**config.mk**
```make
export PLATFORM = ihp-sg13g2
export DESIGN_NAME = serial_bit_feeder
export DESIGN_NICKNAME = d
export VERILOG_FILES = /design/src/rtl/serial_bit_feeder_pkg.sv /design/src/rtl/serial_bit_feeder_shift_reg.sv /design/src/rtl/serial_bit_feeder.sv
export SDC_FILE = /design/constraint.sdc
export NUM_CORES = 1
export LEC_CHECK = 0
export BUFFER_PORTS_ARGS = -buffer_cell sg13g2_buf_2
export CELL_PAD_IN_SITES_DETAIL_PLACEMENT = 2
export CELL_PAD_IN_SITES_GLOBAL_PLACEMENT = 2
export CORE_UTILIZATION = 40
export DETAILED_ROUTE_END_ITERATION = 8
export PLACE_DENSITY_LB_ADDON = 0.05
export SETUP_SLACK_MARGIN = 0.02
export SYNTH_ARGS = -nofsm -noshare
export SYNTH_HDL_FRONTEND = slang
export SYNTH_SLANG_ARGS = --single-unit
```
**constraint.sdc**
```tcl
create_clock -name clk -period 2.9 [get_ports clk]
set_input_delay 0.725 -clock clk [delete_from_list [all_inputs] [get_ports clk]]
set_output_delay 0.725 -clock clk [all_outputs]
set_load 0.02 [all_outputs]
```
**src/rtl/serial_bit_feeder_pkg.sv**
```systemverilog
// Shared definitions for the serial feeder and the serial sequence detectors.
// Holds the 1-bit state encoding and the default word width / idle fill level
// so that the feeder and the detector benches agree on them.
package serial_bit_feeder_pkg;

  // Feeder FSM states: idle (no word on the line) or shifting a word out.
  typedef enum logic {
    ST_IDLE  = 1'b0,
    ST_SHIFT = 1'b1
  } state_e;

  // Default bits per word.
  localparam int unsigned DEF_WIDTH = 8;

  // Default level driven on the serial line between words.
  localparam logic DEF_IDLE_BIT = 1'b0;

endpackage

```
**src/rtl/serial_bit_feeder_shift_reg.sv**
```systemverilog
// serial_shift_reg: parallel-load shift register that presents one bit per
// shift, in either bit order.
// Ports:
//   clk     in  1      clock, posedge
//   reset   in  1      asynchronous, active-high; register fills with FILL_BIT
//   load_i  in  1      capture data_i (takes priority over shift_i)
//   shift_i in  1      advance to the next bit, back-filling with FILL_BIT
//   data_i  in  WIDTH  word to capture
//   bit_o   out 1      bit currently presented; taken straight from a flop
// The presented bit is always the head of the register (MSB or LSB depending on
// MSB_FIRST), so loading an all-FILL_BIT word puts the idle level on bit_o.
module serial_shift_reg
  import serial_bit_feeder_pkg::*;
#(
  parameter int unsigned WIDTH     = DEF_WIDTH,
  parameter bit          MSB_FIRST = 1'b1,
  parameter logic        FILL_BIT  = DEF_IDLE_BIT
) (
  input  logic             clk,
  input  logic             reset,
  input  logic             load_i,
  input  logic             shift_i,
  input  logic [WIDTH-1:0] data_i,
  output logic             bit_o
);

  logic [WIDTH-1:0] sr_q;
  logic [WIDTH-1:0] sr_d;

  // Next register contents: load wins over shift; shifting moves the next bit to the head.
  always_comb begin
    sr_d = sr_q;
    if (load_i) begin
      sr_d = data_i;
    end else if (shift_i) begin
      if (MSB_FIRST) begin
        sr_d = {sr_q[WIDTH-2:0], FILL_BIT};
      end else begin
        sr_d = {FILL_BIT, sr_q[WIDTH-1:1]};
      end
    end else begin
      sr_d = sr_q;
    end
  end

  // Shift register storage.
  always_ff @(posedge clk or posedge reset) begin
    if (reset) begin
      sr_q <= {WIDTH{FILL_BIT}};
    end else begin
      sr_q <= sr_d;
    end
  end

  assign bit_o = MSB_FIRST ? sr_q[WIDTH-1] : sr_q[0];

endmodule

```
**src/rtl/serial_bit_feeder.sv**
```systemverilog
// serial_bit_feeder: accepts parallel words over valid/ready and drives them
// out one bit per clock to a serial sequence detector. A one-word holding
// register lets consecutive words stream with no idle cycle between them.
// Ports:
//   clk        in  1      clock, posedge
//   reset      in  1      asynchronous, active-high
//   din        in  WIDTH  parallel word
//   din_valid  in  1      din carries a word
//   din_ready  out 1      a word can be accepted this cycle (= hold register empty)
//   ser_out    out 1      serial bit (registered); IDLE_BIT when no word is shifting
//   ser_valid  out 1      ser_out carries a data bit
//   word_done  out 1      pulses with the last bit of each word
//   busy       out 1      a word is shifting or waiting in the hold register
module serial_bit_feeder
  import serial_bit_feeder_pkg::*;
#(
  parameter int unsigned WIDTH     = DEF_WIDTH,
  parameter bit          MSB_FIRST = 1'b1,
  parameter logic        IDLE_BIT  = DEF_IDLE_BIT
) (
  input  logic             clk,
  input  logic             reset,
  input  logic [WIDTH-1:0] din,
  input  logic             din_valid,
  output logic             din_ready,
  output logic             ser_out,
  output logic             ser_valid,
  output logic             word_done,
  output logic             busy
);

  localparam int unsigned     CW        = (WIDTH > 1) ? $clog2(WIDTH) : 1;
  localparam logic [CW-1:0]   LAST_CNT  = CW'(WIDTH - 1);
  localparam logic [CW-1:0]   PRE_LAST  = CW'(WIDTH - 2);
  localparam logic [CW-1:0]   CNT_ZERO  = {CW{1'b0}};
  localparam logic [WIDTH-1:0] FILL_WORD = {WIDTH{IDLE_BIT}};

  state_e           state_q, state_d;
  logic [CW-1:0]    bit_cnt_q, bit_cnt_d;
  logic [WIDTH-1:0] hold_q, hold_d;
  logic             hold_full_q, hold_full_d;
  logic             ser_valid_q, ser_valid_d;
  logic             word_done_q, word_done_d;
  logic             busy_q, busy_d;

  logic             xfer_s;
  logic             sh_load_s;
  logic             sh_shift_s;
  logic [WIDTH-1:0] sh_data_s;
  logic             sh_bit_s;

  // Ready depends only on registered state, never on din_valid.
  assign din_ready = !hold_full_q;
  assign xfer_s    = din_valid && din_ready;

  serial_shift_reg #(
    .WIDTH     (WIDTH),
    .MSB_FIRST (MSB_FIRST),
    .FILL_BIT  (IDLE_BIT)
  ) u_shift (
    .clk     (clk),
    .reset   (reset),
    .load_i  (sh_load_s),
    .shift_i (sh_shift_s),
    .data_i  (sh_data_s),
    .bit_o   (sh_bit_s)
  );

  // Next-state logic: FSM, bit counter, hold register and shifter control.
  always_comb begin
    state_d     = state_q;
    bit_cnt_d   = bit_cnt_q;
    hold_d      = hold_q;
    hold_full_d = hold_full_q;
    ser_valid_d = ser_valid_q;
    word_done_d = 1'b0;
    sh_load_s   = 1'b0;
    sh_shift_s  = 1'b0;
    sh_data_s   = din;
    case (state_q)
      ST_IDLE: begin
        // The hold register is always empty here, so a word goes straight to the shifter.
        if (xfer_s) begin
          sh_load_s   = 1'b1;
          state_d     = ST_SHIFT;
          bit_cnt_d   = CNT_ZERO;
          ser_valid_d = 1'b1;
        end else begin
          ser_valid_d = 1'b0;
        end
      end
      ST_SHIFT: begin
        if (bit_cnt_q != LAST_CNT) begin
          sh_shift_s  = 1'b1;
          bit_cnt_d   = bit_cnt_q + CW'(1);
          // Flag the cycle that will carry the final bit.
          word_done_d = (bit_cnt_q == PRE_LAST);
          if (xfer_s) begin
            hold_d      = din;
            hold_full_d = 1'b1;
          end else begin
            hold_d = hold_q;
          end
        end else if (hold_full_q) begin
          // Held word follows immediately; ready is low so no new transfer can collide.
          sh_load_s   = 1'b1;
          sh_data_s   = hold_q;
          hold_full_d = 1'b0;
          bit_cnt_d   = CNT_ZERO;
        end else if (xfer_s) begin
          // Word offered on the last-bit cycle bypasses the hold register.
          sh_load_s = 1'b1;
          sh_data_s = din;
          bit_cnt_d = CNT_ZERO;
        end else begin
          // Nothing queued: refill with idle level so ser_out drops to IDLE_BIT.
          sh_load_s   = 1'b1;
          sh_data_s   = FILL_WORD;
          state_d     = ST_IDLE;
          ser_valid_d = 1'b0;
          bit_cnt_d   = CNT_ZERO;
        end
      end
      default: begin
        state_d     = ST_IDLE;
        bit_cnt_d   = CNT_ZERO;
        hold_full_d = 1'b0;
        ser_valid_d = 1'b0;
        sh_load_s   = 1'b1;
        sh_data_s   = FILL_WORD;
      end
    endcase
    busy_d = (state_d == ST_SHIFT) || hold_full_d;
  end

  // Control and status registers.
  always_ff @(posedge clk or posedge reset) begin
    if (reset) begin
      state_q     <= ST_IDLE;
      bit_cnt_q   <= CNT_ZERO;
      hold_q      <= {WIDTH{1'b0}};
      hold_full_q <= 1'b0;
      ser_valid_q <= 1'b0;
      word_done_q <= 1'b0;
      busy_q      <= 1'b0;
    end else begin
      state_q     <= state_d;
      bit_cnt_q   <= bit_cnt_d;
      hold_q      <= hold_d;
      hold_full_q <= hold_full_d;
      ser_valid_q <= ser_valid_d;
      word_done_q <= word_done_d;
      busy_q      <= busy_d;
    end
  end

  assign ser_out   = sh_bit_s;
  assign ser_valid = ser_valid_q;
  assign word_done = word_done_q;
  assign busy      = busy_q;

endmodule
```
== Word-level counts from Yosys, hierarchy flattened ==
Index checks and enable logic that the tools add are counted.

* Flip-flop bits (word level): 24
* Bits in latches: 0
* RAM bits: 0
* Memory bits (read-only): 0
* Bits of input ports: 11
* Output and inout bits: 5
* Word-level logic and storage cells: 48
* Memories kept: 0

* Add/subtract/negate cells: 1
* $mul: 0
* Div/mod/pow operators: 0
* Order comparisons: 0
* Equal/unequal tests: 6
* Shifts and indexed selects: 0
* Multiplexer cells: 26
* Bitwise operators: 1
* Reductions and logical operators: 6

{| class="wikitable"
|+ Operator list
! cell !! number
|-
| $mux 8 || 6
|-
| $mux 1 || 14
|-
| $ne 2x2->1 const B || 4
|-
| $mux 3 || 2
|-
| $pmux 1 s2 || 3
|-
| $pmux 3 s2 || 1
|-
| $reduce_and 3->1 || 2
|-
| $add 3x1->3 const B || 1
|-
| $eq 3x3->1 const B || 1
|-
| $ne 3x3->1 const B || 1
|-
| $reduce_bool 2->1 || 1
|-
| $logic_and 1x1->1 || 1
|-
| $logic_not 1->1 || 1
|-
| $logic_or 1x1->1 || 1
|-
| $not 1->1 || 1
|}

== Depth between registers and ports, before layout ==
Gate-level depths: netlist of run 1.

* Depth in word-level cells: 7
* Depth in mapped cells: 5
* Gate-level depth less buffers: 4

== Modules after synthesis ==
From an unflattened synthesis of run 1, not the netlist that was laid out.

* Cell total of the unflattened synthesis: 109
* Area, all modules: 2,182.7 um^2

{| class="wikitable"
|+ By module, submodules not included
! module !! instances !! cells each !! area each (um^2) !! seq. area each (um^2)
|-
| serial_bit_feeder || 1 || 81 || 1,446.1 || 783.8
|-
| serial_shift_reg || 1 || 28 || 736.6 || 391.9
|}

== Worst setup path after synthesis of run 1 ==
OpenSTA, ideal clock, no wires.

* Path type: input port to flip-flop
* Start: in din_valid
* End: reg u_shift.sr_q[3]
* Library setup time: 0.128 ns
* Data arrival time: 1.203 ns
* Required time: 2.772 ns
* Setup slack: 1.569 ns
* Stages on the path: 5
* Buffers on the path: 1
* Path through: nor2b_1 nor2_1 buf_1 a22oi_1 nand3_1

* Cells in the longest elaborated chain, start to end: 6
* Elaborated cells on any way between the ends: 9
* Those cells by class: mux (7); reduce/logical (2)

{| class="wikitable"
|+ Ends and longest elaborated chain
! item !! RTL line !! text
|-
| start, declared || serial_bit_feeder.sv:24 || <nowiki>input logic din_valid,</nowiki>
|-
| $logic_and 1x1->1 (*) || serial_bit_feeder.sv:54 || <nowiki>assign xfer_s = din_valid && din_ready;</nowiki>
|-
| $mux 8 || serial_bit_feeder.sv:110 || <nowiki>end else if (xfer_s) begin</nowiki>
|-
| $mux 8 || serial_bit_feeder.sv:104 || <nowiki>end else if (hold_full_q) begin</nowiki>
|-
| $mux 8 || serial_bit_feeder.sv:93 || <nowiki>if (bit_cnt_q != LAST_CNT) begin</nowiki>
|-
| $mux 8 || serial_bit_feeder.sv:80 || <nowiki>case (state_q)</nowiki>
|-
| $mux 8 || serial_bit_feeder_shift_reg.sv:33 || <nowiki>if (load_i) begin</nowiki>
|-
| end signal, assigned || serial_bit_feeder_shift_reg.sv:49 || <nowiki>sr_q <= {WIDTH{FILL_BIT}};</nowiki>
|-
| end signal, assigned || serial_bit_feeder_shift_reg.sv:51 || <nowiki>sr_q <= sr_d;</nowiki>
|-
| end, declared || serial_bit_feeder_shift_reg.sv:27 || <nowiki>logic [WIDTH-1:0] sr_q;</nowiki>
|}

Mark *: on every way between the ends. The rest lies on a longest branch, timed or not.
A chain may end at the register's enable or synchronous reset.

== Final worst setup path of run 1 ==
* Start: in din_valid
* End: reg u_shift.sr_q[2]

The elaborated chain is that of the path after synthesis.

==> impl_metrics.tcl, run 1 <==
set metrics [dict create \
    leakage_nw 150 \
    num_rows 17 \
    drv_fanout 0 \
    setup_ws_ns 1.48 \
    grt_pass1_wl_um 5500 \
    setup_violations 0 \
    post_cts_resized 0 \
    yosysSeqAreaShare_pct 61.3 \
    root_buffer "buf_2" \
    overflow 0 \
    diodes 0 \
    timing.fmax_ghz 0.707 \
    fin_setup_tns_ns 0 \
    hp-class "flip-flop to flip-flop" \
    sw_frac_of_total_pct 24.1 \
    arrival_ns 1.51 \
    cts.clk_slew.worst_paths_ns 0.07 \
    io_buffer_count 15 \
    dp_slack_ns 1.28 \
    critPathLaunch "din_valid" \
    synth_flop_cell "dfrbpq_1" \
    synth.yosys.warnings 1 \
    yosysUniqueCellTypes 20 \
    layout-drive-gt1-share_pct 17.5 \
    dpl.hpwl_um 2410 \
    end_kind "flip-flop" \
    grt_pass1_vias 863 \
    dp_cells 115 \
    fin_nets 133 \
    power_density_nw_per_um2 489 \
    skew_ns 0.00343 \
    worstMarginPinSlew_ns 0.337 \
    clock_latency_ns 0.20 \
    first_iter_violations 34 \
    antenna_found_initial 0 \
    num_io_pins 16 \
    viasPerCell 6.25 \
    drv_cap 0 \
    layout_common_cells "dfrbpq_1 (24), nand2_1 (20), buf_2 (20), a22oi_1 (9)" \
    globalplace.congestion 0.454 \
    fin_crit_ns 1.42 \
    place_area_um2 2050 \
    crit_required_ns 2.99 \
    area_growth_pct 8.98 \
    grt_setup_unrepaired "no" \
    syn_avg_cell_area_um2 19.6 \
    htreeDepth 2 \
    routedWlPerCell_um 27.3 \
    cts_num_sinks 24 \
    grt_max_degree 9 \
    drt-pass1-iter-count 4 \
    chipHeight_um 104 \
    final_area_um2 2090 \
    grt_util_all_layers_pct 4.72 \
    syn_inst 98 \
    worstSetupStartpointType "input pin" \
    finalHoldViolations 0 \
    seqPwrFrac_pct 67.1 \
    whs_ns 0.315 \
    cts_setup_buffers 0 \
    status "finished clean" \
    p_int_mw 0.776 \
    via_count 750 \
    synth_area_um2 1920 \
    slew_headroom_pct 86.6 \
    numCtsBuffers 5 \
    fp.dieW_um 104 \
    fin_util_pct 47.4 \
    die_area_um2 10900 \
    synth_fp_nets 109 \
    wl_um 3270 \
    core-area_um2 4410 \
    start_util_pct 43.5 \
    drc 0 \
    detail-route-antenna-nets 0 \
    timing.final.max_slew_violations 0 \
    tritoncts "built" \
    final_common_cell "dfrbpq_1" \
    r2r-start "state_q$_DFF_PP0_" \
    fin_crit_sh_pct 48.8 \
    clk_path_buf_depth 2 \
    instances_no_fill 120 \
    cp_max_fo 8 \
    power_switching_mw 0.246 \
    hold_start "ser_valid$_DFFE_PP0P_" \
    ir_drop_mv 2.25 \
    path_class "input pin to flip-flop" \
    p_comb_share_pct 22.8 \
    p_clk_share_pct 10.1 \
    p_total_mw 1.02 \
    postCtsHoldBufs 0 \
    ys_ff_latch 24 \
    tap_cells 0 \
]
-- cell type report --
type / instances / area [um2]
timing repair buffer: 21 / 180
clock buffer: 5 / 45.4
sequential: 24 / 1180
inverter: 2 / 10.9
multi-input combinational: 68 / 680
fill: 289 / 2320
-- final timing paths --
path / endpoint / slack, ns / cells past startpoint
worst max-delay path: u_shift.sr_q[2]$_DFFE_PP0P_ / 1.48 / 6
worst min-delay path: ser_valid$_DFFE_PP0P_ / 0.32 / 2
worst max register to register: u_shift.sr_q[2]$_DFFE_PP0P_ / 1.80 / 5
worst min register to register: ser_valid$_DFFE_PP0P_ / 0.32 / 2
max in group asynchronous: u_shift.sr_q[5]$_DFFE_PP0P_ / 1.58 / 4
min in group asynchronous: hold_q[1]$_DFFE_PP0P_ / 0.86 / 2
-- cells in the mapped netlist (2+ instances only) --
library cell	count	area share, %
and2_1	4	1.9
nand3_1	8	3.8
dfrbpq_1	24	61
inv_1	2	0.57
nand2_1	20	7.6
mux2_1	8	7.6
o21ai_1	5	2.4
a22oi_1	9	5.1
nor3_1	2	0.95
nor2b_1	5	2.4
buf_1	2	0.76
-- critical path, stage by stage --
cell and delay [ns]:
buf_2 0.07, nor2b_1 0.09, nor2_1 0.20, buf_1 0.25, a22oi_1 0.10, nand3_1 0.06
-- power by group through the flow --
| stage | clock [mW] | combinational (mW) | sequential (mW) |
|---|---|---|---|
| 3_5_place_dp | 0 | 0.236 | 0.697 |
| 3_3_place_gp | 0 | 0.226 | 0.694 |
| 4_1_cts | 0.108 | 0.238 | 0.687 |
| 2_1_floorplan | 0 | 0.184 | 0.685 |
| 5_1_grt | 0.122 | 0.264 | 0.697 |
| 6_report | 0.104 | 0.233 | 0.686 |
-- routing by layer --
layer	wire, um	track usage (%)
Metal3	1520	7.81
Metal5	0	0
Metal2	1750	11.5
Metal4	3	0
-- flip-flops by register name, summed over array words and instances, names as in the netlist --
signal	cells
busy	1
word_done	1
hold_q	8
bit_cnt_q	3
hold_full_q	1
ser_valid	1
state_q	1
u_shift.sr_q	8
-- logic make-up after synthesis --
group                  Yosys count  share of synthesized area [%]
AO/OA/AOI/OAI                   16                           8.58
flip-flops                      24                           61.3
buffers and inverters            6                           3.31
AND/OR/NAND/NOR                 44                           19.3
multiplexers                     8                           7.56
No activity file was read; power rests on OpenSTA's default activity.
==> run 2, diff against run 1 <==
--- a/config.mk
+++ b/config.mk
@@ -8,7 +8,7 @@
 export BUFFER_PORTS_ARGS = -buffer_cell sg13g2_buf_2
 export CELL_PAD_IN_SITES_DETAIL_PLACEMENT = 2
 export CELL_PAD_IN_SITES_GLOBAL_PLACEMENT = 2
-export CORE_UTILIZATION = 40
+export CORE_UTILIZATION = 35
 export DETAILED_ROUTE_END_ITERATION = 8
 export PLACE_DENSITY_LB_ADDON = 0.05
 export SETUP_SLACK_MARGIN = 0.02
==> constraint.sdc (replaced) <==
create_clock -name clk -period 1.2 [get_ports clk]
set_input_delay 0.3 -clock clk [delete_from_list [all_inputs] [get_ports clk]]
set_output_delay 0.3 -clock clk [all_outputs]
set_load 0.02 [all_outputs]
==> run 2 against run 1 <==
Power grew to 2.5 times the previous value. First-iteration DRC count is 2.9% higher. Routed wire length grew 6.9%. Count of clock-buffer cells in the layout stayed put. Via count increased by 5.2%. Clock power rose to 3.1 times the previous value. Worst setup slack got worse by 1.3 ns. Non-clock buffer count grew 2. Critical path depth decreased by 1. Sequential share of layout area is 1.2 points lower.
==> impl_metrics.tcl, run 2 (same netlist as run 1, synthesis figures left out) <==
set metrics [dict create \
    dp_cells 117 \
    seqPwrFrac_pct 65.1 \
    layout_common_cells "dfrbpq_1 (24), nand2_1 (20), buf_2 (17), a22oi_1 (9)" \
    end_kind "flip-flop" \
    drc 0 \
    worstMarginPinSlew_ns 0.221 \
    power_density_nw_per_um2 1200 \
    grt_pass1_vias 870 \
    use_metal4_pct 0 \
    fin_setup_tns_ns 0 \
    instances_no_fill 122 \
    routedWlPerCell_um 28.7 \
    arrival_ns 1.08 \
    skew_ns 0.00577 \
    timing.final.max_slew_violations 0 \
    post_cts_resized 0 \
    metal2_length_um 1860 \
    p_int_mw 1.96 \
    hp-class "input pin to flip-flop" \
    via_count 789 \
    antenna_found_initial 0 \
    die_area_um2 11900 \
    cts_setup_buffers 0 \
    dpl.hpwl_um 2560 \
    cp_max_fo 8 \
    crit_required_ns 1.27 \
    tritoncts "built" \
    chipHeight_um 109 \
    grt_use_metal2_pct 10.6 \
    path_buf_inv 1 \
    slowest_delay_ns 0.23 \
    dr_wl_metal3_um 1620 \
    root_buffer "buf_4" \
    drt-pass1-iter-count 3 \
    diodes 0 \
    fin_crit_sh_pct 84.6 \
    crit_chain "nand3_1 > and2_1 > buf_1 > nand2_1 > nand3_1" \
    fp.dieW_um 109 \
    busiest_layer "Metal2" \
    tap_cells 0 \
    timing.fmax_ghz 0.985 \
    start_util_pct 36.4 \
    slew_headroom_pct 91.2 \
    core-area_um2 5270 \
    clk_path_buf_depth 2 \
    area_growth_pct 11.3 \
    htreeDepth 2 \
    power_switching_mw 0.605 \
    cp_top_family "simple AND/OR/NAND/NOR gates" \
    worstSetupStartpointType "flip-flop" \
    finalHoldViolations 0 \
    timing.critical_path.mode_cell "nand3_1" \
    postCtsHoldBufs 0 \
    grt_pass1_wl_um 5710 \
    first_iter_violations 35 \
    path_class "flip-flop to flip-flop" \
    layout-drive-gt1-share_pct 18.9 \
    clock_latency_ns 0.19 \
    ir_drop_mv 6.25 \
    p_total_mw 2.56 \
    globalplace.congestion 0.456 \
    drv_cap 0 \
    fin_nets 135 \
    gr-usage-metal3_pct 7.37 \
    io_buffer_count 15 \
    fin_crit_ns 1.02 \
    sw_frac_of_total_pct 23.6 \
    leakage_nw 201 \
    wl_metal4_um 21 \
    status "finished clean" \
    grt_util_all_layers_pct 4.39 \
    numCtsBuffers 5 \
    critPathSlowestCell "dfrbpq_1" \
    overflow 0 \
    p_clk_share_pct 12.7 \
    viasPerCell 6.47 \
    num_io_pins 16 \
    grt_setup_unrepaired "no" \
    drv_fanout 0 \
    num_rows 19 \
    cts.clk_slew.worst_paths_ns 0.05 \
    detail-route-antenna-nets 0 \
    p_comb_share_pct 22.3 \
    setup_violations 0 \
    wl_um 3500 \
    fin_util_pct 40.5 \
    grt_max_degree 9 \
    cts_num_sinks 24 \
    reg_top3 "hold_q: 8 flops, u_shift.sr_q: 8 flops, bit_cnt_q: 3 flops" \
    final_common_cell "dfrbpq_1" \
]
run 2: path summary, 6_finish.rpt:
kind	to	from	cells after the start	slack [ns]
max	u_shift.sr_q[5]$_DFFE_PP0P_	bit_cnt_q[0]$_DFFE_PP0P_	5	0.18
min	u_shift.sr_q[0]$_DFFE_PP0P_	din[0]	3	0.28
max reg2reg	u_shift.sr_q[5]$_DFFE_PP0P_	bit_cnt_q[0]$_DFFE_PP0P_	5	0.18
min reg2reg	ser_valid$_DFFE_PP0P_	ser_valid$_DFFE_PP0P_	2	0.30
max in group asynchronous	state_q$_DFF_PP0_	reset	3	0.49
min in group asynchronous	hold_q[6]$_DFFE_PP0P_	reset	2	0.41
run 2: power groups by stage:
stage | Combinational (mW) | Clock, mW | Sequential (mW)
2_1_floorplan | 0.444 | 0 | 1.66
3_3_place_gp | 0.555 | 0 | 1.68
3_5_place_dp | 0.575 | 0 | 1.68
4_1_cts | 0.582 | 0.336 | 1.67
5_1_grt | 0.647 | 0.363 | 1.69
6_report | 0.571 | 0.324 | 1.67
run 2: final cells by class:
type,count,area [um2]
fillers,360,3140
multi-input cells,68,680
flip-flops and latches,24,1180
repair buffers,23,198
clock buffers,5,72.6
inverters,2,10.9
run 2: stage by stage:
| stage | area, um2 | worst slack [ns] | hold WS [ns] |
|---|---|---|---|
| final | 2140 | 0.185 | 0.279 |
| after CTS | 2140 | 0.159 | 0.276 |
| after detailed placement | 2060 | 0.0923 | 0.294 |
| after global routing | 2140 | 0.0649 | 0.274 |
| after floorplan | 1920 | 0.283 | 0.283 |
| after global placement | 2060 | 0.157 | 0.292 |
run 2: metal layers:
layer   up-vias  share of wire, %
Metal5        -                 0
Metal4        0              0.60
Metal3        2                46
Metal2      377                53
Metal1      410                 -
run 2: tightest hold or removal path: stages:
cell,delay [ns]
buf_2,0.06
nand2_1,0.03
nand2_1,0.04
==> run 3, diff against run 2 <==
--- a/config.mk
+++ b/config.mk
@@ -5,10 +5,11 @@
 export SDC_FILE = /design/constraint.sdc
 export NUM_CORES = 1
 export LEC_CHECK = 0
+export ABC_AREA = 1
 export BUFFER_PORTS_ARGS = -buffer_cell sg13g2_buf_2
 export CELL_PAD_IN_SITES_DETAIL_PLACEMENT = 2
 export CELL_PAD_IN_SITES_GLOBAL_PLACEMENT = 2
-export CORE_UTILIZATION = 35
+export CORE_UTILIZATION = 37
 export DETAILED_ROUTE_END_ITERATION = 8
 export PLACE_DENSITY_LB_ADDON = 0.05
 export SETUP_SLACK_MARGIN = 0.02
==> constraint.sdc (replaced) <==
create_clock -name clk -period 1 [get_ports clk]
set_input_delay 0.25 -clock clk [delete_from_list [all_inputs] [get_ports clk]]
set_output_delay 0.25 -clock clk [all_outputs]
set_load 0.02 [all_outputs]
==> run 3 against run 2 <==
Via count up 21%. Combinational power up 130%. Count of clock-buffer cells in the layout unchanged. Critical path depth up 4. Sequential power up 22%. Clock power up 23%. Sequential share of layout area down 7.9 points. Flip-flop and latch count unchanged. Synthesized area up 7.4%. Design area up 17%. Worst setup slack worse by 0.17 ns. Core utilization up 6.7 points.
==> impl_metrics.tcl, run 3 <==
set metrics [dict create \
    layout-drive-gt1-share_pct 28.1 \
    syn_inst 128 \
    cp_top_family "simple AND/OR/NAND/NOR gates" \
    dp_cells 159 \
    drv_fanout 0 \
    busiest_layer "Metal2" \
    dp_slack_ns -0.0641 \
    num_rows 19 \
    arrival_ns 1.07 \
    viasPerCell 5.58 \
    antenna_found_initial 0 \
    leakage_nw 182 \
    grt_pass1_vias 1040 \
    io_buffer_count 15 \
    fin_util_pct 47.2 \
    synth_top_area_share_pct 57.0 \
    first_iter_violations 31 \
    fin_crit_sh_pct 98.6 \
    grt_util_all_layers_pct 5.18 \
    final_common_cell "nand2_1" \
    detail-route-antenna-nets 0 \
    crit_chain "nand2_2 > buf_1 > nor2_2 > nor2_2 > buf_1 > nor2_2 > buf_8 > nand2_1 > nand2_1" \
    clock_latency_ns 0.20 \
    timing.fmax_ghz 1.01 \
    seqPwrFrac_pct 54.2 \
    die_area_um2 12000 \
    ir_drop_mv 13.2 \
    layout_common_cells "nand2_1 (28), dfrbpq_1 (21), buf_2 (20), inv_1 (16), buf_1 (14)" \
    fin_nets 184 \
    synth_area_um2 2060 \
    postCtsHoldBufs 0 \
    grt_use_metal2_pct 14.6 \
    fp.dieW_um 110 \
    cts_num_sinks 24 \
    sw_frac_of_total_pct 28.9 \
    htreeDepth 2 \
    path_buf_inv 3 \
    timing.final.max_slew_violations 0 \
    place_area_um2 2320 \
    grt_max_degree 9 \
    drv_cap 0 \
    setup_ws_ns 0.0137 \
    tritoncts "built" \
    ys_ff_latch 24 \
    power_switching_mw 1.08 \
    diodes 0 \
    worstMarginPinSlew_ns 0.260 \
    crit_required_ns 1.08 \
    fin_crit_ns 0.986 \
    core-area_um2 5310 \
    numCtsBuffers 5 \
    reg_top3 "hold_q: 8 flops, u_shift.sr_q: 8 flops, bit_cnt_q: 3 flops" \
    p_clk_share_pct 10.6 \
    final_area_um2 2510 \
    area.sequential_um2 1180 \
    use_metal4_pct 0 \
    end_kind "flip-flop" \
    via_count 954 \
    instances_no_fill 171 \
    finalHoldViolations 0 \
    grt_pass1_wl_um 6560 \
    tap_cells 0 \
    setup_violations 0 \
    drc 0 \
    num-fill-cells 358 \
    chipHeight_um 110 \
    drt-pass1-iter-count 4 \
    clk_path_buf_depth 2 \
    overflow 0 \
    slowest_delay_ns 0.20 \
    area_growth_pct 21.7 \
    globalplace.congestion 0.468 \
    multi_input_area_um2 746 \
    timing.critical_path.mode_cell "nor2_2" \
    yosysMostFrequentCell "nand2_1" \
    gr-usage-metal3_pct 7.10 \
    grt_setup_unrepaired "yes" \
    cp_max_fo 8 \
    skew_ns 0.00809 \
    start_util_pct 38.8 \
    yosysSeqAreaShare_pct 57.0 \
    path_class "flip-flop to flip-flop" \
    synthTopCellsByArea "dfrbpq_1 (57%), nand2_1 (9.9%), o21ai_1 (5.3%), a21oi_1 (4.4%), inv_1 (4.2%)" \
    worstSetupStartpointType "flip-flop" \
    routedWlPerCell_um 23.9 \
    syn_avg_cell_area_um2 16.1 \
    critPathSlowestCell "dfrbpq_2" \
    p_total_mw 3.74 \
    slew_headroom_pct 89.6 \
    synth.yosys.warnings 1 \
    cts.clk_slew.worst_paths_ns 0.05 \
    num_io_pins 16 \
    power_density_nw_per_um2 1490 \
    status "finished clean" \
    synth_fp_nets 139 \
    synth_commonest_cells "nand2_1 (28), dfrbpq_1 (24), inv_1 (16), o21ai_1 (12), a21oi_1 (10)" \
    yosysUniqueCellTypes 19 \
    p_comb_share_pct 35.2 \
    synth_top_area_cell "dfrbpq_1" \
    p_int_mw 2.66 \
    root_buffer "buf_4" \
    synth_flop_cell "dfrbpq_1" \
    dpl.hpwl_um 3150 \
    wl_um 4090 \
    hp-class "input pin to flip-flop" \
]
==> run 3: cell types whose count changed in the layout (fill, tap and decap cells not counted), moves of 4 or more <==
| cell | before | now |
|---|---|---|
| inv_1 | 2 | 16 |
| a21oi_1 | 1 | 10 |
| buf_1 | 6 | 14 |
| mux2_1 | 8 | 0 |
| nand2_1 | 20 | 28 |
| o21ai_1 | 5 | 12 |
| nor2_1 | 1 | 7 |
| nor2_2 | 0 | 6 |
| a22oi_1 | 9 | 5 |
| buf_8 | 0 | 4 |
==> run 3: repair_timing <==
item,4_1_cts,5_1_grt
endpoints found under the setup margin,12,17
setup buffers,5,2
resized for setup,4,6
pin swaps,5,6
==> run 3: power by group through the flow <==
| stage | Sequential, mW | Combinational (mW) | Clock, mW |
|---|---|---|---|
| finish | 2.03 | 1.32 | 0.397 |
| global route | 2.06 | 1.50 | 0.445 |
| CTS | 2.03 | 1.29 | 0.411 |
| detailed placement | 2.04 | 1.16 | 0 |
| global placement | 2.02 | 1.12 | 0 |
| floorplan | 2.05 | 0.740 | 0 |
==> run 3: stage by stage <==
step                      hold slack [ns]  setup TNS, ns
after floorplan                     0.269              0
after global placement              0.282         -0.169
after detailed placement            0.288         -0.364
after CTS                           0.219              0
after global routing                0.217         -0.651
final                               0.222              0
==> run 3: final timing paths <==
kind,from,to,slack [ns],depth (start not counted)
max,bit_cnt_q[1]$_DFFE_PP0P_,u_shift.sr_q[3]$_DFFE_PP0P_,0.01,9
min,din[3],hold_q[3]$_DFFE_PP0P_,0.22,3
max reg2reg,bit_cnt_q[1]$_DFFE_PP0P_,u_shift.sr_q[3]$_DFFE_PP0P_,0.01,9
min reg2reg,u_shift.sr_q[0]$_DFFE_PP0P_,u_shift.sr_q[0]$_DFFE_PP0P_,0.30,2
max in group asynchronous,reset,hold_q[6]$_DFFE_PP0P_,0.35,3
min in group asynchronous,reset,u_shift.sr_q[7]$_DFFE_PP0P_,0.32,2
==> run 3: final cells by class <==
cell class | instances | share of cell area (%)
clock buffers | 5 | 2.89
inverters | 18 | 4.05
multi-input cells | 84 | 29.7
flip-flops and latches | 24 | 47.1
repair buffers | 40 | 16.2
==> run 3: cell families after synthesis <==
family / count (synthesis) / synth area share [%]
compound gates: 27 / 12.3
buf+inv: 20 / 6.78
mux: 1 / 0.968
simple gates: 56 / 22.9
flops: 24 / 57.0
==> run 3: layer usage <==
layer / vias to the layer above / routed length (um)
Metal4: 0 / 68
Metal5: - / 0
Metal1: 518 / -
Metal3: 10 / 1660
Metal2: 426 / 2360
==> run 3: worst reg2reg max path, stage by stage (launching register included) <==
cell	delay, ns
dfrbpq_2	0.20
nand2_2	0.06
buf_1	0.10
nor2_2	0.08
nor2_2	0.07
buf_1	0.08
nor2_2	0.07
buf_8	0.09
nand2_1	0.08
nand2_1	0.04
